==> src/rtl/receptor.sv <==
`default_nettype none
// +--------------------------------------------------------------------------+
// | Module   : receptor                                                      |
// | Purpose  : Snooping side of a MESI cache-line controller. Decodes a pair |
// |            of remote bus messages each cycle, updates the local MESI     |
// |            state, signals sharing, and runs a write-back wait when a     |
// |            modified line is snooped.                                     |
// | Ports    : CLK      - clock, rising edge active                          |
// |            CLR      - asynchronous active-low reset                      |
// |            BUS[5:0] - snooped message pair {hi[5:3], lo[2:0]}            |
// |            LD       - one-cycle load strobe for LD_state                 |
// |            LD_state - MESI value to load (001 I,010 S,011 E,100 M)       |
// |            WB_ack   - memory accepted the write-back                     |
// |            state    - registered MESI state                              |
// |            SH       - one-cycle pulse: valid copy held on remote read    |
// |            WB_req   - write-back requested (level)                       |
// |            ABORT    - abort remote memory access, equals WB_req          |
// |            BUSY     - write-back wait in progress                        |
// |            ERR      - one-cycle pulse: illegal code/load/protocol        |
// | Options  : RECEPTOR_WB_TIMEOUT_EN - give up the write-back wait after    |
// |            16 cycles without WB_ack (exit to target, pulse ERR).         |
// | Revision : 1.0 - initial release                                         |
// +--------------------------------------------------------------------------+
module receptor (
  input  logic       CLK,
  input  logic       CLR,
  input  logic [5:0] BUS,
  input  logic       LD,
  input  logic [2:0] LD_state,
  input  logic       WB_ack,
  output logic [2:0] state,
  output logic       SH,
  output logic       WB_req,
  output logic       ABORT,
  output logic       BUSY,
  output logic       ERR
);

  localparam logic [2:0] MESI_I = 3'b001;
  localparam logic [2:0] MESI_S = 3'b010;
  localparam logic [2:0] MESI_E = 3'b011;
  localparam logic [2:0] MESI_M = 3'b100;

  localparam logic [2:0] MSG_RD_MISS = 3'b001;
  localparam logic [2:0] MSG_WR_MISS = 3'b010;
  localparam logic [2:0] MSG_INVAL   = 3'b100;

  typedef enum logic [0:0] {
    PH_IDLE = 1'b0,
    PH_WAIT = 1'b1
  } phase_t;

  phase_t     phase, phase_nx;
  logic [2:0] mesi, mesi_nx;
  logic [2:0] target, target_nx;
  logic       sh_q, sh_nx;
  logic       err_q, err_nx;

  logic [2:0] hi, lo;
  logic       illegal, has_wr_miss, has_inval, has_rd_miss;
  logic       wr, rd, ld_valid;

`ifdef RECEPTOR_WB_TIMEOUT_EN
  logic [3:0] tmo_cnt, tmo_cnt_nx;
`endif

  assign hi = BUS[5:3];
  assign lo = BUS[2:0];

  // Codes above 100 are undefined; one bad field poisons the whole cycle.
  assign illegal     = (hi > MSG_INVAL) || (lo > MSG_INVAL);
  assign has_wr_miss = (hi == MSG_WR_MISS) || (lo == MSG_WR_MISS);
  assign has_inval   = (hi == MSG_INVAL) || (lo == MSG_INVAL);
  assign has_rd_miss = (hi == MSG_RD_MISS) || (lo == MSG_RD_MISS);
  assign wr          = has_wr_miss || has_inval;
  assign rd          = has_rd_miss && !wr;
  assign ld_valid    = (LD_state >= MESI_I) && (LD_state <= MESI_M);

  always_ff @(posedge CLK or negedge CLR) begin
    if (!CLR) begin
      phase  <= PH_IDLE;
      mesi   <= MESI_I;
      target <= 3'b000;
      sh_q   <= 1'b0;
      err_q  <= 1'b0;
`ifdef RECEPTOR_WB_TIMEOUT_EN
      tmo_cnt <= 4'd0;
`endif
    end else begin
      phase  <= phase_nx;
      mesi   <= mesi_nx;
      target <= target_nx;
      sh_q   <= sh_nx;
      err_q  <= err_nx;
`ifdef RECEPTOR_WB_TIMEOUT_EN
      tmo_cnt <= tmo_cnt_nx;
`endif
    end
  end

  always_comb begin
    phase_nx  = phase;
    mesi_nx   = mesi;
    target_nx = target;
    sh_nx     = 1'b0;
    err_nx    = 1'b0;
`ifdef RECEPTOR_WB_TIMEOUT_EN
    tmo_cnt_nx = tmo_cnt;
`endif
    if (phase == PH_WAIT) begin
      // Bus and load traffic are deliberately deaf while the line is parked.
      if (WB_ack) begin
        phase_nx = PH_IDLE;
        mesi_nx  = target;
`ifdef RECEPTOR_WB_TIMEOUT_EN
      end else if (tmo_cnt == 4'd15) begin
        // Sixteenth unacknowledged wait cycle: give up the write-back.
        phase_nx   = PH_IDLE;
        mesi_nx    = target;
        err_nx     = 1'b1;
        tmo_cnt_nx = 4'd0;
      end else begin
        tmo_cnt_nx = tmo_cnt + 4'd1;
`endif
      end
    end else if (LD) begin
      // A local load wins; any coincident bus message is simply dropped.
      if (ld_valid) begin
        mesi_nx = LD_state;
      end else begin
        err_nx = 1'b1;
      end
    end else if (illegal) begin
      err_nx = 1'b1;
    end else begin
      case (mesi)
        MESI_S: begin
          if (rd) begin
            sh_nx = 1'b1;
          end else if (wr) begin
            mesi_nx = MESI_I;
          end
        end
        MESI_E: begin
          if (rd) begin
            mesi_nx = MESI_S;
            sh_nx   = 1'b1;
          end else if (wr) begin
            mesi_nx = MESI_I;
          end
        end
        MESI_M: begin
          if (has_wr_miss) begin
            phase_nx  = PH_WAIT;
            target_nx = MESI_I;
`ifdef RECEPTOR_WB_TIMEOUT_EN
            tmo_cnt_nx = 4'd0;
`endif
          end else if (has_inval) begin
            // An invalidate hitting a dirty line means someone else wrote
            // without a miss: drop the copy and flag the protocol breach.
            mesi_nx = MESI_I;
            err_nx  = 1'b1;
          end else if (rd) begin
            phase_nx  = PH_WAIT;
            target_nx = MESI_S;
            sh_nx     = 1'b1;
`ifdef RECEPTOR_WB_TIMEOUT_EN
            tmo_cnt_nx = 4'd0;
`endif
          end
        end
        default: begin
          // Invalid line: nothing to snoop.
        end
      endcase
    end
  end

  assign state  = mesi;
  assign SH     = sh_q;
  assign ERR    = err_q;
  assign BUSY   = (phase == PH_WAIT);
  assign WB_req = BUSY;
  assign ABORT  = BUSY;

endmodule
`default_nettype wire

==> config.mk <==
export PLATFORM = asap7
export DESIGN_NAME = receptor
export DESIGN_NICKNAME = d
export VERILOG_FILES = /design/src/rtl/receptor.sv
export SDC_FILE = /design/constraint.sdc
export NUM_CORES = 1
export LEC_CHECK = 0
export ABC_AREA = 1
export BUFFER_PORTS_ARGS = -buffer_cell BUFx2_ASAP7_75t_R
export CAP_MARGIN = 10
export CORE_MARGIN = 1
export CORE_UTILIZATION = 45
export CORNER = TC
export CTS_CLUSTER_SIZE = 10
export DETAILED_ROUTE_END_ITERATION = 8
export GPL_ROUTABILITY_DRIVEN = 0
export PLACE_DENSITY = 0.78
export SETUP_SLACK_MARGIN = 2.0
export SYNTH_ARGS = -nofsm -noshare
export SYNTH_HDL_FRONTEND = slang
export SYNTH_SLANG_ARGS = --single-unit
==> constraint.sdc <==
# times in ps, capacitances in fF
create_clock -name CLK -period 216 [get_ports CLK]
set_input_delay 43.2 -clock CLK [delete_from_list [all_inputs] [get_ports CLK]]
set_output_delay 43.2 -clock CLK [all_outputs]
set_load 1 [all_outputs]
* Word level (Yosys, flattened, before mapping)
Index checks and enable logic that the tools add are counted.
Storage, ports and cells: register bits 9, input port bits 13, output and inout port bits 8, word-level logic and storage cells 75
Cells by class: $lt $le $gt $ge 4, eq/ne operators 16, multiplexer cells 34, bitwise gates (word level) 3, reduce and logical (&&, ||, !) cells 13
Operators by type and width (count):
- $mux 3 | 13
- $mux 1 | 19
- $eq 3x2->1 const B | 4
- $ne 4x4->1 const B | 3
- $eq 3x3->1 const B | 3
- $pmux 3 s3 | 1
- $reduce_and 7->1 | 1
- $eq 3x1->1 const B | 2
- $gt 3x3->1 const B | 2
- $reduce_and 6->1 | 1
- $logic_or 1x1->1 | 5
- $reduce_bool 5->1 | 1
- $ne 2x2->1 const B | 2
- $ge 3x1->1 const B | 1
- $le 3x3->1 const B | 1
- $ne 3x1->1 const B | 1
- $ne 3x3->1 const B | 1
- $not 1->1 | 3
- $logic_and 1x1->1 | 2
- $pmux 1 s2 | 1
- $reduce_bool 2->1 | 1
- $reduce_or 2->1 | 1
- $logic_not 1->1 | 1

* Logic depth before layout (Yosys ltp)
Gate-level depths: netlist of run 1.
depth in word-level cells 12, mapped depth 9, gate-level depth less buffers 9

* Worst setup path after synthesis of run 1
OpenSTA, ideal clock, no wires.
path kind flip-flop to flip-flop, from reg mesi[0], in the netlist state[0], to reg mesi[0], in the netlist state[0], setup time 24.0 ps, arrival 205.9 ps, data required time 192.0 ps, path slack -13.9 ps, stages on the path, launching flop included 8, buffers on the path 0, clock period less this slack 229.9 ps, cell sequence DFFASRHQNx1 -> NAND2x1 -> NOR2x1 -> INVx1 -> OAI21x1 -> OAI21x1 -> NAND2x2 -> OAI21x1
On the way: cells in the longest elaborated chain, start to end 6, elaborated cells between the ends (all ways) 15, those cells by class 6 x eq/ne; 7 x mux; 2 x reduce/logical
RTL lines:
- start: declaration | line 54 | logic [2:0] mesi, mesi_nx;
- start signal: assignment | line 91 | mesi <= mesi_nx;
- $mux 3
- $mux 3 (on tied branches)
- $pmux 3 s3 | line 136 | case (mesi)
- $mux 3 | line 133 | end else if (illegal) begin
- $mux 3 | line 126 | end else if (LD) begin
- $mux 3 | line 110 | if (phase == PH_WAIT) begin
Several ways; a longest one is shown, not always the timed one. The select of a mux whose other input is x is not followed. A chain may end at the register's enable or synchronous reset.

* Worst setup path in the final report of run 1
from reg mesi[2], in the netlist state[2], to reg mesi[0], in the netlist state[0]
On the way: cells in the longest elaborated chain, start to end 5, elaborated cells between the ends (all ways) 12, those cells by class 6 x eq/ne; 4 x mux; 2 x reduce/logical
RTL lines (line):
- $eq 3x3->1 / $eq 3x2->1 (equally long branches) | 136
- $pmux 3 s3 | 136
- $mux 3 | 133
- $mux 3 | 126
- $mux 3 | 110
Several ways; a longest one is shown, not always the timed one. The select of a mux whose other input is x is not followed.

==> results.json, run 1 <==
{
  "hold_viol": 0,
  "wl_per_cell_um": 1.19,
  "syn2layout_area_growth_pct": 38.1,
  "period_minus_slack_ps": 224,
  "core_area_um2": 27.1,
  "cts_num_sinks": 8,
  "cts_buffers": 3,
  "cts_max_level": 1,
  "antennaDiodeCount": 0,
  "cts_root_buffer": "BUFx2",
  "final_util": 0.658,
  "ys_warn_count": 1,
  "tightest_slew_ps": 47.7,
  "grt_pass1_vias": 1035,
  "start_util": 0.477,
  "via_count": 1007,
  "setup_violations": 5,
  "n_fill_cell": 154,
  "ant_nets": 0,
  "die_y_um": 7.36,
  "layout_setup_ws_ps": -7.83,
  "postSynthAreaPerCell_um2": 0.120,
  "synth_area_um2": 12.9,
  "cap_violations": 0,
  "run_status": "finished with violations",
  "port_buffers": 20,
  "start_kind": "flop",
  "path_max_fanout": 3,
  "totalPowerFinal_mw": 0.218,
  "cts.path.max_buffers": 2,
  "fin_cells": 197,
  "clock.fmax_ghz": 4.47,
  "dieArea_um2": 54.2,
  "timing.hold.ws_ps": 16.6,
  "io-pin-count": 21,
  "arrival_ps": 245,
  "drcViolationCount": 0,
  "vias_per_cell": 5.11,
  "nets": 174,
  "endpoint_kind": "flop",
  "dp_hpwl_um": 202,
  "critPathRequiredTime_ps": 237,
  "finalMaxSlewViolations": 0,
  "wl_um": 235,
  "grt_remaining_overflow": 0,
  "ys_ff_latch": 8,
  "drive_gt1_frac": 0.459,
  "peakVddDrop_mv": 6.56,
  "slew_headroom": 0.851,
  "ys_seq_area_frac": 0.234,
  "dieWidth_um": 7.36,
  "place_ws_ps": -15.8,
  "rows": 19,
  "final_area_um2": 17.9,
  "placed_area_um2": 16.8,
  "cts_tree": "built",
  "crit_type": "reg -> reg",
  "dp_cells": 186,
  "grtUsageTotal": 0.0587,
  "most-common-layout-cells": "BUFx2 (24), BUFx3 (24), OAI21x1 (15), INVx1 (14), NAND2x1 (10)",
  "grt_setup_unrepaired": "true",
  "power.leakage_nw": 13.7,
  "period_share": 1.04,
  "powerDensity_mw_per_mm2": 12200,
  "insertion_delay_ps": 38,
  "violations": "setup timing",
  "drt_iter0_markers": 17,
  "synth_cell_type_count": 27,
  "syn_inst": 108,
  "first_pass_iters": 2,
  "hold_path_class": "in -> async",
  "grt_max_degree": 9,
  "clkTransAtPathRegs_ps": 15,
  "grt_pass1_wl_um": 397,
  "clock_skew_ps": 2.01,
  "tns_ps": -29.5
}
[critical path, stage by stage, from the launching register on]
cell,delay [ps]
DFFASRHQNx1,74
BUFx3,32
OAI21x1,18
NAND2x2,13
INVx2,11
OAI21x1,11
OAI21x1,17
NAND2x2,15
OAI21x1,14
[path summary, 6_finish.rpt]
kind | start | to | slack [ps] | cells after the start
max | state[2] | state[0] | -8 | 8
max reg2reg | state[2] | state[0] | -8 | 8
min reg2reg | target[1] | target[1] | 57 | 1
min in group CLK | LD_state[2] | state[2] | 30 | 3
min | CLR | SH | 17 | 2
max in group asynchronous | CLR | state[0] | 170 | 2
[routing by layer]
layer	GRT usage	routed length (µm)	vias up
M1	-	-	435
M2	0.117	79	518
M3	0.122	125	36
M4	0.0266	16	18
M5	0.0198	13	0
M6	0	0	0
M7	0	0	-
[where the power goes]
group,leakage [nW],total (mW),switching [mW],internal (mW)
Clock,0.205,0.0289,0.0147,0.0142
Combinational,12.2,0.131,0.0684,0.0623
Sequential,1.32,0.0582,0.00763,0.0505
Total,13.7,0.218,0.0907,0.127
[synthesized netlist by cell type]
library cell | count | share of area
NOR2x1 | 8 | 0.054
NAND3x2 | 1 | 0.023
INVx4 | 1 | 0.0068
INVx3 | 1 | 0.0056
AO21x1 | 3 | 0.020
TIEHIx1 | 1 | 0.0034
BUFx6f | 3 | 0.034
NOR3x1 | 4 | 0.050
NOR2x2 | 2 | 0.023
NAND3x1 | 1 | 0.012
NAND2x1 | 10 | 0.068
AOI21x1 | 5 | 0.045
BUFx2 | 2 | 0.011
AND2x4 | 2 | 0.023
AND3x1 | 5 | 0.034
AO21x2 | 1 | 0.0079
OR3x1 | 2 | 0.014
AOI22x1 | 1 | 0.011
AO22x1 | 2 | 0.020
DFFASRHQNx1 | 8 | 0.23
INVx1 | 17 | 0.057
NAND2x2 | 5 | 0.056
AND2x2 | 3 | 0.020
INVx2 | 3 | 0.014
OAI22x1 | 1 | 0.011
OA21x2 | 1 | 0.0079
OAI21x1 | 15 | 0.14
[layout make-up]
cell class / instances / area (µm²) / area share
tie cells: 8 / 0.350 / 0.0196
flip-flops and latches: 8 / 3.03 / 0.170
well taps: 38 / 1.11 / 0.0620
inverters: 22 / 1.12 / 0.0628
clock buffers: 3 / 0.219 / 0.0122
repair buffers: 46 / 3.78 / 0.211
multi-input cells: 72 / 8.27 / 0.462
[flip-flops by register name, indices dropped and copies added, names as in the netlist]
signal and count:
ERR 1, SH 1, state 3, ABORT 1
target 2
[what timing repair did]
action,CTS,global route
pin swaps,1,4
hold endpoints to repair,1,0
hold buffers,1,0
setup buffers,1,6
gates resized for setup,1,1
endpoints found under the setup margin,7,9
[logic make-up (layout without fill, tap and decap cells)]
kind of cell	after synthesis	count (layout)	share of synthesized area
compound gates	29	29	0.259
buf+inv	27	71	0.128
flops	8	8	0.234
other cells	1	8	0.00338
simple gates	43	43	0.375
Power figures use the tool's default switching activity.
==> inputs of run 2 (changes only) <==
Settings changed: CELL_PAD_IN_SITES_DETAIL_PLACEMENT set to 1, CELL_PAD_IN_SITES_GLOBAL_PLACEMENT set to 1, CORE_UTILIZATION 45 to 38, GPL_TIMING_DRIVEN set to 1, PLACE_DENSITY 0.78 to 0.84.
==> results.json, run 2 (synthesis gave the netlist of run 1 again) <==
{
  "p_int_mw": 0.115,
  "cts_tree": "built",
  "cts.path.max_buffers": 2,
  "drt_iter0_markers": 12,
  "tns_ps": -45.8,
  "layout_setup_ws_ps": -11.7,
  "wl_per_cell_um": 1.33,
  "insertion_delay_ps": 38,
  "wl_um": 259,
  "dp_hpwl_um": 239,
  "drcViolationCount": 0,
  "vias_per_cell": 5.14,
  "start_util": 0.395,
  "syn2layout_area_growth_pct": 34.6,
  "setup_violations": 5,
  "critPathRequiredTime_ps": 237,
  "period_share": 1.05,
  "grt_max_degree": 9,
  "cts_buffers": 3,
  "finalMaxSlewViolations": 0,
  "hold_path_class": "in -> async",
  "netSwitchingPower_mw": 0.0873,
  "die_y_um": 7.84,
  "combPwrFrac": 0.568,
  "dp_cells": 190,
  "dieArea_um2": 61.4,
  "endpoint_kind": "flop",
  "arrival_ps": 249,
  "violations": "setup timing",
  "p_sw_frac": 0.431,
  "path_max_fanout": 4,
  "tightest_slew_ps": 60.3,
  "ant_nets": 0,
  "grtUsageTotal": 0.0601,
  "rows": 21,
  "dieWidth_um": 7.84,
  "most-common-layout-cells": "BUFx2 (24), BUFx3 (18), OAI21x1 (15), INVx1 (13), NAND2x1 (10)",
  "crit_type": "reg -> reg",
  "clockPowerShare": 0.142,
  "cts_max_level": 1,
  "run_status": "finished with violations",
  "drive_gt1_frac": 0.438,
  "power.leakage_nw": 13.0,
  "via_count": 1002,
  "grt_setup_unrepaired": "true",
  "antennaDiodeCount": 0,
  "start_kind": "flop",
  "port_buffers": 20,
  "period_minus_slack_ps": 228,
  "grt_pass1_wl_um": 459,
  "cap_violations": 0,
  "r2r_cells": 7,
  "cts_root_buffer": "BUFx2",
  "io-pin-count": 21,
  "first_pass_iters": 2,
  "grt_remaining_overflow": 0,
  "grt_pass1_vias": 1079,
  "peakVddDrop_mv": 6.63,
  "final_common_cell": "BUFx2",
  "core_area_um2": 32.8,
  "hold_viol": 0,
  "slew_headroom": 0.811,
  "clock_skew_ps": 2.18,
  "seqPwrFrac": 0.290,
  "fin_cells": 195,
  "clock.fmax_ghz": 4.39,
  "clkTransAtPathRegs_ps": 16,
  "nets": 168,
  "cts_num_sinks": 8,
  "powerDensity_mw_per_mm2": 11600,
  "largest_reg_flops": 3
}
[run 2: changes by cell type in the layout (fill, tap and decap cells not counted), sizes merged]
cell | before | now
BUF | 49 | 43
[run 2: worst paths after layout]
check / to / slack (ps) / from
worst max register to register: state[0] / -12 / state[2]
worst max-delay path: state[0] / -12 / state[2]
min in group CLK: state[2] / 30 / LD_state[2]
max in group asynchronous: state[0] / 169 / CLR
worst min register to register: target[1] / 57 / target[1]
worst min-delay path: SH / 17 / CLR
[run 2: cell type report]
type | instances | area (µm²)
fill | 256 | 15.3
inverter | 22 | 1.14
sequential | 8 | 3.03
tie | 8 | 0.350
clock buffer | 3 | 0.219
tap | 42 | 1.22
multi-input combinational | 72 | 8.21
timing repair buffer | 40 | 3.25
[run 2: through the flow]
| stage | util | hold WS, ps | power [mW] | cell area [µm²] | setup slack [ps] |
|---|---|---|---|---|---|
| floorplan | - | 16.5 | 0.137 | 13.3 | -3.39 |
| global placement | 0.518 | 43.9 | 0.169 | 17.0 | -15.3 |
| detailed placement | 0.518 | 44.2 | 0.172 | 17.0 | -18.9 |
| CTS | 0.525 | 0.485 | 0.202 | 17.2 | -12.2 |
| global route | 0.532 | 15.8 | 0.212 | 17.4 | -20.5 |
| finish | 0.532 | 16.8 | 0.203 | 17.4 | -11.7 |
[run 2: critical path, cell delays in order (launching register included)]
cell	delay (ps)
DFFASRHQNx1	80
NAND2x2	30
OAI21x1	21
NAND2x2	18
AOI21x1	12
AOI21x1	22
OAI21x1	16
OAI21x1	10
[run 2: metal layers]
metal / global-route usage / vias up / wire [µm]
M3: 0.130 / 37 / 136
M5: 0.0281 / 0 / 18
M2: 0.114 / 524 / 86
M4: 0.0201 / 18 / 17
M1: - / 423 / -
M6: 0 / 0 / 0
M7: 0 / - / 0
[run 2: power by group through the flow]
| stage | sequential, mW | combinational (mW) | clock, mW |
|---|---|---|---|
| after floorplan | 0.0603 | 0.0771 | 0 |
| after global placement | 0.0596 | 0.110 | 0 |
| after detailed placement | 0.0598 | 0.112 | 0 |
| after CTS | 0.0590 | 0.113 | 0.0296 |
| after global routing | 0.0595 | 0.122 | 0.0307 |
| final | 0.0588 | 0.115 | 0.0287 |
[run 2: repair_timing]
action                                  CTS  global route
gates resized for setup                   1             2
endpoints found under the setup margin    7             8
hold endpoints to repair                  0             1
setup buffers                             0             1
pin swaps                                 3             6
hold buffers                              0             1
==> inputs of run 3 (changes only) <==
Settings changed: ABC_AREA 1 to 0, CORE_UTILIZATION 38 to 36, PLACE_DENSITY 0.84 to 0.83.
==> results.json, run 3 <==
{
  "layout_setup_ws_ps": -30.8,
  "postSynthAreaPerCell_um2": 0.120,
  "cpLargestDelayFamily": "simple AND/OR/NAND/NOR gates",
  "dieWidth_um": 7.33,
  "grtUsageTotal": 0.0721,
  "drive_gt1_frac": 0.547,
  "core_area_um2": 27.1,
  "n_fill_cell": 232,
  "critPathBufInv": 1,
  "timing.hold.ws_ps": 1.34,
  "syn_inst": 85,
  "cts_max_level": 1,
  "period_share": 1.14,
  "final_util": 0.596,
  "final_common_cell": "BUFx3",
  "crit_type": "reg -> reg",
  "ff2ff_setup_slack_ps": -31,
  "synth_cell_type_count": 26,
  "syn2layout_area_growth_pct": 58.2,
  "peakVddDrop_mv": 4.98,
  "path_cells": "INVx2 -> NAND2x2 -> OR4x1 -> OA211x2 -> OR3x1 -> OAI21x1",
  "timing.rr.end": "state[1]",
  "insertion_delay_ps": 37,
  "placed_area_um2": 15.0,
  "max_stage_delay_ps": 76,
  "wl_per_cell_um": 1.58,
  "finalMaxSlewViolations": 0,
  "nets": 154,
  "cts_root_buffer": "BUFx2",
  "ys.flop_type": "DFFASRHQNx1",
  "synth_area_um2": 10.2,
  "endpoint_kind": "flop",
  "start_util": 0.376,
  "tightest_slew_ps": 51.3,
  "synth_top_area_cell": "DFFASRHQNx1",
  "rows": 19,
  "async_flop_share": 1.00,
  "clock_skew_ps": 2.15,
  "synth_top_area_frac": 0.297,
  "drt_iter0_markers": 9,
  "dieArea_um2": 53.7,
  "ant_nets": 0,
  "cap_violations": 0,
  "violations": "setup timing",
  "grt_pass1_wl_um": 475,
  "cts.path.max_buffers": 2,
  "critPathRequiredTime_ps": 237,
  "io-pin-count": 21,
  "start_kind": "flop",
  "r2r_cells": 6,
  "most-common-layout-cells": "BUFx3 (24), BUFx2 (21), INVx1 (14)",
  "yosys.cell_count.top_type": "INVx1",
  "path_max_fanout": 4,
  "grt_setup_unrepaired": "true",
  "largest_reg_flops": 3,
  "rr_startpoint": "state[1]",
  "grt_remaining_overflow": 0,
  "totalPowerFinal_mw": 0.170,
  "hold_viol": 0,
  "die_y_um": 7.33,
  "grt_max_degree": 11,
  "powerDensity_mw_per_mm2": 10500,
  "arrival_ps": 268,
  "setup_violations": 10,
  "via_count": 966,
  "final_area_um2": 16.2,
  "antennaDiodeCount": 0,
  "cts_num_sinks": 8,
  "dp_hpwl_um": 245,
  "clock.fmax_ghz": 4.05,
  "first_pass_iters": 5,
  "crit_path_top_delay_cell": "DFFASRHQNx1",
  "cts_buffers": 3,
  "synth_area_leaders": "DFFASRHQNx1 (30%), OAI21x1 (9.1%), OA211x2 (6.8%), INVx1 (6.4%), AND3x1 (4.3%)",
  "vias_per_cell": 5.46,
  "grt_pass1_vias": 1119,
  "ys_ff_latch": 8,
  "wl_um": 279,
  "run_status": "finished with violations",
  "drcViolationCount": 0,
  "port_buffers": 20,
  "ys_seq_area_frac": 0.297,
  "synthTopCellsByCount": "INVx1 (15), DFFASRHQNx1 (8), OAI21x1 (8)",
  "hold_path_class": "in -> async",
  "period_minus_slack_ps": 247,
  "cts_tree": "built",
  "ys_warn_count": 1,
  "slew_headroom": 0.840,
  "clkTransAtPathRegs_ps": 15,
  "power.leakage_nw": 13.6
}
[run 3: cell count changes after synthesis, sizes merged, moves of 4 or more]
cell and change:
NAND2 -10, OAI21 -7, INV -6, OA211 +6, NOR2 -5, AOI21 -4, NOR3 -4
[run 3: stage by stage]
stage / setup TNS [ps] / instances / worst slack, ps
3_3_place_gp: -148 / 171 / -49.6
6_report: -171 / 177 / -30.8
4_1_cts: -146 / 177 / -26.8
3_5_place_dp: -199 / 171 / -56.3
2_1_floorplan: -79.3 / 92 / -33.4
5_1_grt: -226 / 177 / -36.2
[run 3: what timing repair did]
item | 4_1_cts | 5_1_grt
hold buffers | 0 | 0
pin swaps | 4 | 4
endpoints found under the hold margin | 0 | 0
setup buffers | 3 | 2
gates resized for setup | 4 | 9
setup endpoints to repair | 9 | 13
[run 3: cell families after synthesis]
group,synth area share
xor+xnor,0.0314
simple gates,0.208
buf+inv,0.0913
other cells,0.00428
flops,0.297
compound gates,0.368
[run 3: worst max-delay path by stage]
| stage | start | endpoint | cells after the start |
|---|---|---|---|
| floorplan | state[1] | state[1] | 6 |
| global placement | BUS[1] | state[1] | 7 |
| detailed placement | BUS[1] | state[1] | 7 |
| CTS | state[1] | state[1] | 6 |
| global route | state[1] | state[0] | 6 |
| finish | state[1] | state[1] | 6 |
[run 3: report_power, final]
part	switching (mW)	internal (mW)
sequential	0.00623	0.0413
clock	0.0140	0.0142
combinational	0.0411	0.0533
total	0.0613	0.109
[run 3: area by class of cell]
class / instances / area [µm²] / share of cell area
repair buffers: 47 / 4.11 / 0.254
clock buffers: 3 / 0.219 / 0.0135
flip-flops and latches: 8 / 3.03 / 0.188
tie cells: 8 / 0.350 / 0.0216
well taps: 38 / 1.11 / 0.0685
multi-input cells: 57 / 6.62 / 0.409
inverters: 16 / 0.729 / 0.0451
[run 3: worst reg2reg max path: cells and delay by family (launching register included)]
kind,cells,stage delay (ps)
AND/OR/NAND/NOR,3,82
flip-flops,1,76
AO/OA/AOI/OAI,2,51
buffers and inverters,1,22
[run 3: routing by layer]
metal	vias up	track usage	wire [µm]
M6	0	0	0
M5	0	0.0230	7
M1	397	-	-
M3	37	0.171	156
M4	10	0.0233	18
M7	-	0	0
M2	522	0.130	96
